<file path="config.mk">
export PLATFORM = asap7
export DESIGN_NAME = pot_gain_seq
export DESIGN_NICKNAME = d
export VERILOG_FILES = /design/src/rtl/pot_gain_seq.sv
export SDC_FILE = /design/constraint.sdc
export NUM_CORES = 1
export LEC_CHECK = 0
export ABC_CLOCK_PERIOD_IN_PS = 600
export BUFFER_PORTS_ARGS = -buffer_cell BUFx4_ASAP7_75t_R
export CAP_MARGIN = 20
export CORE_MARGIN = 2
export CORE_UTILIZATION = 30
export CORNER = TC
export CTS_CLUSTER_DIAMETER = 5
export DETAILED_ROUTE_END_ITERATION = 12
export GPL_TIMING_DRIVEN = 0
export REMOVE_ABC_BUFFERS = 1
export SYNTH_ARGS = -nofsm -noshare
export SYNTH_HDL_FRONTEND = slang
export SYNTH_SLANG_ARGS = --single-unit
</file>
<file path="constraint.sdc">
# times in ps, capacitances in fF
create_clock -name clk -period 600 [get_ports clk]
set_input_delay 120 -clock clk [delete_from_list [all_inputs] [get_ports clk]]
set_output_delay 120 -clock clk [all_outputs]
set_load 1 [all_outputs]
</file>
<file path="src/rtl/pot_gain_seq.sv">
// pot_gain_seq: periodic sweep squaring six slider readings through one shared shift-add multiplier.
// Results are gathered in shadow registers and published together with a one-cycle upd pulse.
module pot_gain_seq #(
    parameter int REFRESH_CYC = 1024
) (
    input  logic        clk,
    input  logic        rst_n,
    input  logic [11:0] POT_LP,
    input  logic [11:0] POT_B1,
    input  logic [11:0] POT_B2,
    input  logic [11:0] POT_B3,
    input  logic [11:0] POT_HP,
    input  logic [11:0] VOLUME,
    input  logic        frz,
    output logic [11:0] GAIN_LP,
    output logic [11:0] GAIN_B1,
    output logic [11:0] GAIN_B2,
    output logic [11:0] GAIN_B3,
    output logic [11:0] GAIN_HP,
    output logic [11:0] GAIN_VOL,
    output logic        busy,
    output logic        upd
);
    localparam int CW = $clog2(REFRESH_CYC);

    typedef enum logic [1:0] {IDLE, LOAD, MULT, DONE} state_t;

    state_t           state_q, state_d;
    logic [CW-1:0]    cnt_q, cnt_d;
    logic [5:0][11:0] snap_q, snap_d;
    logic [5:0][11:0] shad_q, shad_d;
    logic [5:0][11:0] gain_q, gain_d;
    logic [2:0]       ch_q, ch_d;
    logic [3:0]       bit_q, bit_d;
    logic [23:0]      mcand_q, mcand_d;
    logic [23:0]      acc_q, acc_d, acc_sum;
    logic [11:0]      mplier_q, mplier_d;
    logic             upd_q, upd_d;
    logic             tick, start, last_bit, last_ch;

    assign tick     = cnt_q == CW'(REFRESH_CYC - 1);
    assign start    = state_q == IDLE && tick && !frz;
    assign last_bit = bit_q == 4'd11;
    assign last_ch  = ch_q == 3'd5;

    always_ff @(posedge clk) begin
        if (!rst_n) state_q <= IDLE;
        else        state_q <= state_d;
    end

    always_comb begin
        state_d = state_q;
        unique case (state_q)
            IDLE:    state_d = start ? LOAD : IDLE;
            LOAD:    state_d = MULT;
            MULT:    state_d = last_bit ? (last_ch ? DONE : LOAD) : MULT;
            default: state_d = IDLE;
        endcase
    end

    always_comb begin
        busy = state_q != IDLE;
    end

    always_comb begin
        cnt_d    = tick ? '0 : cnt_q + CW'(1);
        snap_d   = start ? {VOLUME, POT_HP, POT_B3, POT_B2, POT_B1, POT_LP} : snap_q;
        shad_d   = shad_q;
        gain_d   = state_q == DONE ? shad_q : gain_q;
        ch_d     = start ? 3'd0 : ch_q;
        bit_d    = bit_q;
        mcand_d  = mcand_q;
        mplier_d = mplier_q;
        acc_d    = acc_q;
        acc_sum  = acc_q + (mplier_q[0] ? mcand_q : 24'd0);
        upd_d    = state_q == DONE;
        if (state_q == LOAD) begin
            mcand_d  = {12'd0, snap_q[ch_q]};
            mplier_d = snap_q[ch_q];
            acc_d    = '0;
            bit_d    = '0;
        end
        // one multiplier bit per cycle, LSB first; the final partial sum is the full product
        if (state_q == MULT) begin
            acc_d    = acc_sum;
            mcand_d  = mcand_q << 1;
            mplier_d = mplier_q >> 1;
            bit_d    = bit_q + 4'd1;
            if (last_bit) begin
                shad_d[ch_q] = acc_sum[23:12];
                ch_d         = ch_q + 3'd1;
            end
        end
    end

    always_ff @(posedge clk) begin
        if (!rst_n) begin
            cnt_q    <= '0;
            snap_q   <= '0;
            shad_q   <= '0;
            gain_q   <= '0;
            ch_q     <= '0;
            bit_q    <= '0;
            mcand_q  <= '0;
            mplier_q <= '0;
            acc_q    <= '0;
            upd_q    <= 1'b0;
        end else begin
            cnt_q    <= cnt_d;
            snap_q   <= snap_d;
            shad_q   <= shad_d;
            gain_q   <= gain_d;
            ch_q     <= ch_d;
            bit_q    <= bit_d;
            mcand_q  <= mcand_d;
            mplier_q <= mplier_d;
            acc_q    <= acc_d;
            upd_q    <= upd_d;
        end
    end

    assign GAIN_LP  = gain_q[0];
    assign GAIN_B1  = gain_q[1];
    assign GAIN_B2  = gain_q[2];
    assign GAIN_B3  = gain_q[3];
    assign GAIN_HP  = gain_q[4];
    assign GAIN_VOL = gain_q[5];
    assign upd      = upd_q;
endmodule

</file>
==> summary.txt, run 1 <==
Status
  – Status: finished, final reports clean

Timing
  – Setup TNS: 0 ps
  – Worst-Margin Slew: 223 ps
  – Final hold slack: 48.1 ps
  – Fmax: 1730 MHz
  – Clk_skew: 10.5 ps
  – Setup Viol. Count Final: 0
  – RSZ-0062 raised after global routing: false
  – Worst slew margin: 30.2%
  – Max-slew violation count: 0
  – Period utilisation layout: 96.1%
  – Final Hold Violating Endpoints: 0
  – Fin crit period: 577 ps

Floorplanning
  – Die W: 32.1 µm
  – Std-Cell Rows: 103
  – CORE AREA: 778 µm²
  – Chip height: 32.1 µm
  – Initial Util: 30.4%
  – Die area: 1030 µm²
  – IO Count: 149

Finish
  – Final instance area: 274 µm²
  – Layout cell share with drive strength beyond 1: 35.7%
  – Commonest non-fill, non-tap cell in the layout: DFFHQNx1
  – ANT cells: 0
  – Final #Nets: 1985
  – Most frequent cells in the layout: 292 x DFFHQNx1, 171 x INVx1, 170 x NAND2x1
  – P&R area growth vs syn: 15.8%

Synthesis
  – Mapped Cells: 1854
  – #FFs+latches synth: 296
  – Ys async rst share: 0%
  – Synth warn: 1
  – Top cell type by total area after synthesis: DFFHQNx1
  – Primary FF master, synth: DFFHQNx1
  – Sequential share of the synthesized area: 36.5%
  – Syn Area/Cell: 0.128 µm²
  – Ranking of synthesized cells by area: DFFHQNx1 37%, OA211x2 8.1%, NAND2x1 6.3%
  – Cell area after synthesis: 236 µm²
  – Post-synth top area share: 36.5%
  – Yosys cell types: 41

Critical path
  – CP max FO: 27
  – CP Class: reg2reg
  – Slowest CP cell: DFFHQNx2
  – R2R cell count: 9
  – Crit-path max cell delay: 111 ps
  – CP Capture Type: register
  – R2r endpoint: shad_q[67]$_SDFFE_PN0P_
  – Critical Path RT: 682 ps
  – Worst EP arrival: 659 ps
  – Critical path, cell by cell: BUFx16f, INVx2, BUFx12f, AND5x1, INVx1, OR4x2, OR4x1, OA211x2, AND4x1
  – CP Launch Type: register
  – R2R Setup Slk: 23 ps
  – Reg2reg start: state_q[1]$_SDFF_PN0_

Drt
  – Residual DRC count: 0
  – Initial drt markers: 464
  – Final WL: 5540 µm
  – DRT antenna net count: 0
  – DR vias: 17100
  – Routed WL per cell: 2.52 µm
  – Vias per std cell: 7.79
  – Detailed Routing Iterations Pass 1: 4

Clock network
  – Clk Latency, worst-skew pair: 94 ps
  – Reg clk slew, reported paths: 15 ps
  – CTS tree: done
  – Clk sinks: 296
  – Clock root buffer: BUFx8
  – # H-tree levels: 2
  – Num CTS Buffers: 38
  – Max clock buf depth: 3

Pwr
  – Worst IR drop on VDD: 2.23 mV
  – Power per Cell Area: 5240 nW/µm²
  – Total Power: 0.00144 W
  – Leak: 293 nW

Placed design
  – Placed Area: 254 µm²
  – Port bufs: 148
  – Routability cong.: 0.564
  – DP Wirelength: 3890 µm

Min path
  – Hold endpoint: GAIN_B1[6]$_SDFFE_PN0P_
  – Worst hold start: shad_q[18]$_SDFFE_PN0P_
  – Hold Path Depth: 1
  – Hold Crit Class: reg2reg

Flow run
  – Max-cap violation count: 0

Global routing
  – Overall routing resource usage: 6.21%
  – Vias in the first global route: 15500
  – First-pass GRT wire length: 8460 µm
  – Total gr overflow: 0
  – Largest net degree at the start of global routing: 84
power by group:
group          internal, W   total, W  switching (W)
registers         0.000590   0.000590    0.000000417
clock network     0.000481   0.000812       0.000331
logic            0.0000174  0.0000326      0.0000150
total              0.00109    0.00144       0.000346
cell usage after synthesis, drive strengths merged (18+ instances only):
| master | number |
|---|---|
| OR3 | 86 |
| XNOR2 | 18 |
| AND3 | 99 |
| NAND2 | 170 |
| AND4 | 47 |
| OAI21 | 60 |
| OR2 | 54 |
| INV | 174 |
| DFFHQN | 296 |
| NOR2 | 48 |
| AO21 | 47 |
| OAI22 | 80 |
| OA21 | 100 |
| OA211 | 164 |
| AOI21 | 20 |
| BUF | 174 |
| AND2 | 53 |
| OR4 | 48 |
worst max-delay path, delay by kind of cell (launching register included):
family	cells	cell delay (ps)
simple gates	4	226
buf+inv	4	167
flops	1	111
compound gates	1	38
per-layer routing:
layer	GRT usage, %	up-vias	routed length (µm)
M7	0	-	0
M6	0	0	0
M5	1.08	2	133
M4	2.03	128	522
M3	12.3	934	2630
M2	14.7	9349	2250
M1	-	6700	-
repair_timing:
action                                 4_1_cts  5_1_grt
setup buffers                                3        4
hold buffers                                 0        0
setup endpoints to repair                   14       15
pin swaps                                    2        2
resized for setup                            1        3
endpoints found under the hold margin        0        0
sequential cells by signal (all words and copies together) (netlist names):
signal / flops
GAIN_B1: 12
GAIN_VOL: 12
acc_q: 24
bit_q: 4
ch_q: 3
mplier_q: 12
cnt_q: 10
mcand_q: 24
shad_q: 72
GAIN_B2: 12
GAIN_HP: 12
GAIN_LP: 12
GAIN_B3: 12
state_q: 2
snap_q: 72
upd: 1
kinds of logic (layout without fill, tap and decap cells):
kind of cell	after synthesis	in the layout	share of synthesized area, %
AO/OA/AOI/OAI	543	543	27.8
XOR/XNOR	23	23	1.57
adder cells (fa/ha/maj)	5	5	0.308
AND/OR/NAND/NOR	639	639	25.0
buffers and inverters	348	433	8.84
flip-flops	296	296	36.5
metrics by stage:
stage | setup WS, ps | utilization (%) | instances
floorplan | -299 | - | 1680
global placement | -487 | 31.6 | 2086
detailed placement | -23.0 | 32.7 | 2120
CTS | 4.98 | 35.2 | 2193
global route | 5.49 | 35.2 | 2197
finish | 23.4 | 35.2 | 2197
final cells by class:
class,instances,area (µm²)
Clock buffer,45,12.7
Multi-Input combinational cell,1210,129
Fill cell,3573,504
Timing Repair Buffer,189,24.0
Clock inverter,25,6.25
Inverter,174,7.65
Sequential cell,296,86.4
Tap cell,258,7.52
how the worst max path moves through the flow:
stage / startpoint / end / slack [ps]
2_1_floorplan: state_q[0]$_SDFF_PN0_ / ch_q[1]$_SDFF_PN0_ / -299
3_3_place_gp: state_q[0]$_SDFF_PN0_ / snap_q[35]$_SDFFE_PN0P_ / -487
3_5_place_dp: cnt_q[0]$_SDFF_PP0_ / snap_q[11]$_SDFFE_PN0P_ / -23
4_1_cts: state_q[1]$_SDFF_PN0_ / shad_q[67]$_SDFFE_PN0P_ / 5
5_1_grt: cnt_q[3]$_SDFF_PP0_ / snap_q[11]$_SDFFE_PN0P_ / 5
6_report: state_q[1]$_SDFF_PN0_ / shad_q[67]$_SDFFE_PN0P_ / 23
Note: power is estimated with default switching activity, not from simulation.
==> inputs of run 2 (changes only) <==
ABC_AREA = 1   (was default)
==> run 2 against run 1 <==
Flip-flop and latch count did not move. Utilization rose by 0.74 points. Clock power rose by 2.6%. Sequential power barely moved. Synthesized cell count fell by 13%. First-iteration DRC count fell by 57%. Worst setup slack improved by 12 ps. Critical endpoint is now shad_q[16]$_SDFFE_PN0P_.
==> summary.txt, run 2 <==
Finish
  – Most frequent cells in the layout: 295 x DFFHQNx1, 261 x INVx1, 211 x AOI21x1 (was 292 x DFFHQNx1, 171 x INVx1, 170 x NAND2x1)
  – Commonest non-fill, non-tap cell in the layout: DFFHQNx1 (unchanged)
  – P&R area growth vs syn: 18.4% (was 15.8%)
  – Fillers: 3169 (was 3573)
  – Final Util: 35.9% (was 35.2%)
  – Storage cell area: 86.3 µm² (was 86.4 µm²)
  – ANT cells: 0 (unchanged)
  – Top flop regs: shad_q x72, snap_q x72 (unchanged)
  – Final #Nets: 1804 (was 1985)
  – Layout cell share with drive strength beyond 1: 29.2% (was 35.7%)
  – Post-Layout Cell Count: 2000 (was 2197)
  – Multi-input logic area: 105 µm² (was 129 µm²)

Synthesis
  – Most instantiated cells after synthesis: 296 x DFFHQNx1, 266 x INVx1, 211 x AOI21x1 (was 296 x DFFHQNx1, 174 x INVx1, 170 x NAND2x1)
  – #FFs+latches synth: 296 (unchanged)
  – Xor/xnor share of the synthesized area: 2.29% (was 1.57%)
  – Synth warn: 1 (unchanged)
  – Top cell type by total area after synthesis: DFFHQNx1 (unchanged)
  – Count leader, synth: DFFHQNx1 (unchanged)
  – Ys async rst share: 0% (unchanged)
  – Primary FF master, synth: DFFHQNx1 (unchanged)
  – Mapped Cells: 1610 (was 1854)
  – Sequential share of the synthesized area: 41.1% (was 36.5%)
  – Ranking of synthesized cells by area: DFFHQNx1 41%, AOI21x1 12%, OA21x2 7.0% (was DFFHQNx1 37%, OA211x2 8.1%, NAND2x1 6.3%)
  – Area fraction in compound gates after synthesis: 35.0% (was 27.8%)
  – Largest family of logic cells by synthesized area: compound AO/OA/AOI/OAI gates (unchanged)
  – Cell area after synthesis: 210 µm² (was 236 µm²)
  – Simple-gate share of the synthesized area: 12.5% (was 25.0%)
  – Syn Area/Cell: 0.130 µm² (was 0.128 µm²)
  – Post-synth top area share: 41.1% (was 36.5%)
  – Adder-Cell Fraction of Synth Area: 0.0972% (was 0.308%)
  – Yosys cell types: 34 (was 41)

Pwr
  – Switching share of power: 21.5% (was 24.1%)
  – Total Power: 0.00145 W (was 0.00144 W)
  – Leak: 254 nW (was 293 nW)
  – Pint: 0.00114 W (was 0.00109 W)
  – Power per Cell Area: 5850 nW/µm² (was 5240 nW/µm²)
  – Clock Power Share: 57.3% (was 56.6%)
  – NetSw: 0.000313 W (was 0.000346 W)
  – Sequential Power Share: 40.6% (was 41.1%)
  – Combinational Power Share: 2.1% (was 2.3%)
  – Worst IR drop on VDD: 2.64 mV (was 2.23 mV)

Critical path
  – Worst EP arrival: 641 ps (was 659 ps)
  – CP max FO: 24 (was 27)
  – CP delay by family, top: simple AND/OR/NAND/NOR gates (unchanged)
  – Critical path, cell by cell: INVx1, NOR2x1, INVx2, NOR2x1, NAND2x1, NOR2x1, INVx1, AO21x1, AOI21x1 (was BUFx16f, INVx2, BUFx12f, AND5x1, INVx1, OR4x2, OR4x1, OA211x2, AND4x1)
  – Slowest CP cell: INVx1 (was DFFHQNx2)
  – CP Class: reg2reg (unchanged)
  – Top cell by count, worst path: NOR2x1
  – CP Capture Type: register (unchanged)
  – Critical Path RT: 676 ps (was 682 ps)
  – Crit-path max cell delay: 83 ps (was 111 ps)
  – Worst Path Buf+Inv: 3 (was 4)
  – CP Launch Type: register (unchanged)

Clock network
  – Num CTS Buffers: 37 (was 38)
  – Clk sinks: 296 (unchanged)
  – Clock root buffer: BUFx8 (unchanged)
  – CTS tree: done (unchanged)
  – Max clock buf depth: 3 (unchanged)
  – # H-tree levels: 2 (unchanged)
  – CTS resizes: 2 (was 1)
  – CTS Hold Bufs: 0 (unchanged)
  – Clk Latency, worst-skew pair: 93 ps (was 94 ps)
  – Reg clk slew, reported paths: 12 ps (was 15 ps)
  – Setup bufs post-CTS: 0 (was 3)

Timing
  – Period utilisation layout: 94.2% (was 96.1%)
  – Setup Viol. Count Final: 0 (unchanged)
  – RSZ-0062 raised after global routing: false (unchanged)
  – Final hold slack: 59.1 ps (was 48.1 ps)
  – Worst-Margin Slew: 265 ps (was 223 ps)
  – Final Hold Violating Endpoints: 0 (unchanged)
  – Clk_skew: 9.12 ps (was 10.5 ps)
  – Max-slew violation count: 0 (unchanged)
  – Fin crit period: 565 ps (was 577 ps)
  – Fmax: 1770 MHz (was 1730 MHz)
  – Setup ws final: 35.1 ps (was 23.4 ps)
  – Worst slew margin: 17.1% (was 30.2%)

Drt
  – M3 WL: 2160 µm (was 2630 µm)
  – Initial drt markers: 199 (was 464)
  – Top Layer Used: M5
  – M4 WL: 399 µm (was 522 µm)
  – Detailed Routing Iterations Pass 1: 4 (unchanged)
  – M2 wire length: 1960 µm (was 2250 µm)
  – Vias per std cell: 6.89 (was 7.79)
  – DR vias: 13800 (was 17100)
  – Residual DRC count: 0 (unchanged)
  – Routed WL per cell: 2.31 µm (was 2.52 µm)
  – Final WL: 4620 µm (was 5540 µm)
  – DRT antenna net count: 0 (unchanged)

Global routing
  – Total gr overflow: 0 (unchanged)
  – Overall routing resource usage: 5.96% (was 6.21%)
  – Largest net degree at the start of global routing: 74 (was 84)
  – First-pass GRT wire length: 7170 µm (was 8460 µm)
  – Vias in the first global route: 12900 (was 15500)

Placed design
  – DP Wirelength: 3450 µm (was 3890 µm)
  – DP Worst Slack: -38.9 ps (was -23.0 ps)
  – Dpl cells: 1932 (was 2120)
  – Port bufs: 148 (unchanged)
  – Routability cong.: 0.544 (was 0.564)

Floorplanning
  – Std-Cell Rows: 97 (was 103)
  – Die area: 928 µm² (was 1030 µm²)
  – Initial Util: 30.4% (about the same)
  – IO Count: 149 (unchanged)
  – CORE AREA: 692 µm² (was 778 µm²)
  – Chip height: 30.5 µm (was 32.1 µm)
  – Die W: 30.5 µm (was 32.1 µm)

Flow run
  – Max-cap violation count: 0 (unchanged)

Min path
  – Hold Crit Class: reg2reg (unchanged)

Status
  – Status: finished, final reports clean (unchanged)
-- run 2: changes by cell type in the layout (fill, tap and decap cells not counted), moves of 74 or more --
| cell | change |
|---|---|
| AND3x1 | -84 |
| AO22x1 | +80 |
| AOI21x1 | +191 |
| INVx1 | +90 |
| NAND2x1 | -77 |
| OA211x2 | -159 |
| OR3x1 | -74 |
-- run 2: cell families (layout without fill, tap and decap cells) --
group	count (synthesis)	in the layout
xor gates and xnor gates	30	30
DFF	296	296
buffers and inverters	359	506
AOI/OAI and AO/OA	651	651
and+or+nand+nor	273	273
adders and majority gates	1	1
-- run 2: through the flow --
stage	instance area (µm²)	setup TNS, ps
after floorplan	203	-99776
after global placement	225	-187122
after detailed placement	230	-625
after CTS	249	0
after global routing	249	0
final	249	0
-- run 2: worst reg2reg max path: cells and delay by family (launching register included) --
| kind | cells | stage delay (ps) |
|---|---|---|
| compound gates | 2 | 44 |
| simple gates | 4 | 234 |
| flops | 1 | 69 |
| buf+inv | 3 | 203 |
-- run 2: final timing paths --
kind,startpoint,to,cells after the start,slack [ps]
worst max-delay path,state_q[0]$_SDFF_PN0_,shad_q[16]$_SDFFE_PN0P_,9,35
worst min register to register,shad_q[37]$_SDFFE_PN0P_,GAIN_B3[1]$_SDFFE_PN0P_,2,59
worst max register to register,state_q[0]$_SDFF_PN0_,shad_q[16]$_SDFFE_PN0P_,9,35
worst min-delay path,shad_q[37]$_SDFFE_PN0P_,GAIN_B3[1]$_SDFFE_PN0P_,2,59
-- run 2: power groups by stage --
| stage | sequential (W) | combinational [W] | clock (W) |
|---|---|---|---|
| 3_3_place_gp | 0.000606 | 0.0000270 | 0 |
| 4_1_cts | 0.000591 | 0.0000315 | 0.000842 |
| 5_1_grt | 0.000590 | 0.0000325 | 0.000864 |
| 6_report | 0.000591 | 0.0000310 | 0.000833 |
| 3_5_place_dp | 0.000606 | 0.0000315 | 0 |
| 2_1_floorplan | 0.000606 | 0.00000943 | 0 |
-- run 2: layer usage --
metal,up-vias,track usage [%]
M1,5556,-
M3,557,11.5
M7,-,0
M4,109,2.33
M2,7558,14.0
M6,0,0
M5,0,1.23
-- run 2: area by class of cell --
class,instances,area share (%)
clock buffer,51,5.91
timing repair buffer,167,8.11
clock inverter,17,1.33
multi-input combinational,955,42.2
inverter,271,4.85
sequential,296,34.7
tap,243,2.85
==> inputs of run 3 (changes only) <==
RECOVER_POWER = 100   (was default)
==> run 3 against run 2 <==
Via count is essentially flat. Worst setup slack got worse by 3.5 ps. Register-to-register slack better by 4 ps. Routed wire length about the same. Power decreased by 0.13%. Maximum frequency fell by 0.62%. Sequential power about the same. Cell count did not move. Critical path depth shrank 1. Critical path type is now in2reg. Largest power group unchanged.
==> summary.txt, run 3 (same netlist as run 2, synthesis figures left out) <==
Critical path
  – Critical path, cell by cell: BUFx2, INVx4, BUFx24, BUFx16f, NOR2x1, BUFx10, BUFx2, AO22x1 (was INVx1, NOR2x1, INVx2, NOR2x1, NAND2x1, NOR2x1, INVx1, AO21x1, AOI21x1)
  – Critical Path RT: 673 ps (was 676 ps)
  – Worst EP arrival: 642 ps (was 641 ps)
  – Top cell by count, worst path: BUFx2 (was NOR2x1)
  – Slowest CP cell: BUFx2 (was INVx1)
  – Crit-path max cell delay: 89 ps (was 83 ps)
  – CP Launch Type: input pin (was register)
  – CP Class: in2reg (was reg2reg)
  – CP max FO: 59 (was 24)
  – CP Capture Type: register (unchanged)
  – CP delay by family, top: buffers and inverters (was simple AND/OR/NAND/NOR gates)
  – Worst Path Buf+Inv: 6 (was 3)

Clock network
  – Max clock buf depth: 3 (unchanged)
  – Reg clk slew, reported paths: 11 ps (was 12 ps)
  – Clock root buffer: BUFx8 (unchanged)
  – Clk Latency, worst-skew pair: 93 ps (about the same)
  – Clk sinks: 296 (unchanged)
  – # H-tree levels: 2 (unchanged)
  – CTS Hold Bufs: 0 (unchanged)
  – Num CTS Buffers: 37 (unchanged)
  – CTS tree: done (unchanged)

Drt
  – Detailed Routing Iterations Pass 1: 4 (unchanged)
  – DR vias: 13800 (about the same)
  – Final WL: 4620 µm (about the same)
  – Vias per std cell: 6.89 (about the same)
  – Residual DRC count: 0 (unchanged)
  – Initial drt markers: 186 (was 199)
  – Routed WL per cell: 2.31 µm (about the same)
  – DRT antenna net count: 0 (unchanged)

Pwr
  – Leak: 247 nW (was 254 nW)
  – Worst IR drop on VDD: 2.64 mV (about the same)
  – Total Power: 0.00145 W (about the same)
  – Power per Cell Area: 5900 nW/µm² (was 5850 nW/µm²)

Placed design
  – DP Worst Slack: -38.9 ps (unchanged)
  – DP Wirelength: 3450 µm (unchanged)
  – Routability cong.: 0.544 (unchanged)
  – Placed Area: 230 µm² (unchanged)
  – Dpl cells: 1932 (unchanged)
  – Port bufs: 148 (unchanged)

Global routing
  – Total gr overflow: 0 (unchanged)
  – Vias in the first global route: 12900 (unchanged)
  – Overall routing resource usage: 5.96% (unchanged)
  – Largest net degree at the start of global routing: 74 (unchanged)
  – First-pass GRT wire length: 7170 µm (unchanged)

Timing
  – Setup Viol. Count Final: 0 (unchanged)
  – Worst slew margin: 16.3% (was 17.1%)
  – Period utilisation layout: 94.7% (was 94.2%)
  – Worst-Margin Slew: 268 ps (was 265 ps)
  – RSZ-0062 raised after global routing: false (unchanged)
  – Final Hold Violating Endpoints: 0 (unchanged)
  – Clk_skew: 9.10 ps (was 9.12 ps)
  – Fin crit period: 568 ps (was 565 ps)
  – Max-slew violation count: 0 (unchanged)
  – Setup ws final: 31.6 ps (was 35.1 ps)
  – Fmax: 1760 MHz (was 1770 MHz)
  – Final hold slack: 59.0 ps (was 59.1 ps)

Finish
  – Storage cell area: 86.3 µm² (about the same)
  – Top flop regs: shad_q x72, snap_q x72 (unchanged)
  – P&R area growth vs syn: 17.2% (was 18.4%)
  – Final #Nets: 1804 (unchanged)
  – Layout cell share with drive strength beyond 1: 28.9% (was 29.2%)
  – Post-Layout Cell Count: 2000 (unchanged)
  – Most frequent cells in the layout: 296 x DFFHQNx1, 261 x INVx1, 211 x AOI21x1 (was 295 x DFFHQNx1, 261 x INVx1, 211 x AOI21x1)
  – Final instance area: 246 µm² (was 249 µm²)
  – ANT cells: 0 (unchanged)
  – Commonest non-fill, non-tap cell in the layout: DFFHQNx1 (unchanged)
  – Fillers: 3183 (was 3169)
  – Multi-input logic area: 105 µm² (about the same)

Floorplanning
  – Initial Util: 30.4% (unchanged)
  – Std-Cell Rows: 97 (unchanged)
  – Chip height: 30.5 µm (unchanged)
  – IO Count: 149 (unchanged)
  – Die W: 30.5 µm (unchanged)
  – CORE AREA: 692 µm² (unchanged)
  – Die area: 928 µm² (unchanged)

Flow run
  – Max-cap violation count: 0 (unchanged)

Min path
  – Hold Crit Class: reg2reg (unchanged)

Status
  – Status: finished, final reports clean (unchanged)
run 3: cell count changes in the layout (fill, tap and decap cells not counted), moves of 2 or more:
cell	previous run	this run
BUFx16f	39	36
NAND2x2	9	6
NOR2x1	75	77
NAND2x1	93	96
BUFx24	7	5
BUFx10	8	6
NOR2x2	19	17
BUFx2	1	12
BUFx6f	4	1
run 3: worst min-delay path, cell delays in order, from the launching register on:
cell and delay (ps):
DFFHQNx1 48, INVx1 10, AO22x1 20
run 3: final cells by class:
type,instances,share of cell area (%)
inverter,271,4.90
timing repair buffer,167,7.31
sequential,296,35.1
multi-input combinational,955,42.5
tap,243,2.88
clock buffer,51,5.97
clock inverter,17,1.34
run 3: metrics by stage:
stage	utilization [%]	TNS, ps
6_report	35.6	0
5_1_grt	35.6	0
4_1_cts	35.9	0
3_5_place_dp	33.3	-625
3_3_place_gp	32.6	-187122
2_1_floorplan	-	-99776
run 3: timing repair:
item	in CTS	in global routing
gates cloned	0	0
gates resized for setup	2	4
setup endpoints to repair	25	32
setup buffers	0	0
pin swaps	0	0
run 3: path summary, 6_finish.rpt:
check	start	to	slack [ps]	cells after the start
min reg2reg	shad_q[37]$_SDFFE_PN0P_	GAIN_B3[1]$_SDFFE_PN0P_	59	2
max	rst_n	GAIN_LP[2]$_SDFFE_PN0P_	32	8
min	shad_q[37]$_SDFFE_PN0P_	GAIN_B3[1]$_SDFFE_PN0P_	59	2
max reg2reg	cnt_q[0]$_SDFF_PP0_	snap_q[62]$_SDFFE_PN0P_	39	13
run 3: power by group:
part           switching, W   total, W  internal (W)
sequential      0.000000366   0.000591      0.000590
clock              0.000298   0.000833      0.000535
combinational     0.0000148  0.0000291     0.0000141
total              0.000313    0.00145       0.00114
run 3: layer usage:
layer,global-route usage [%],vias up,wire length (µm)
M7,0,-,0
M6,0,0,0
M5,1.23,0,107
M4,2.33,112,411
M3,11.5,565,2150
M2,14.0,7544,1950
M1,-,5556,-
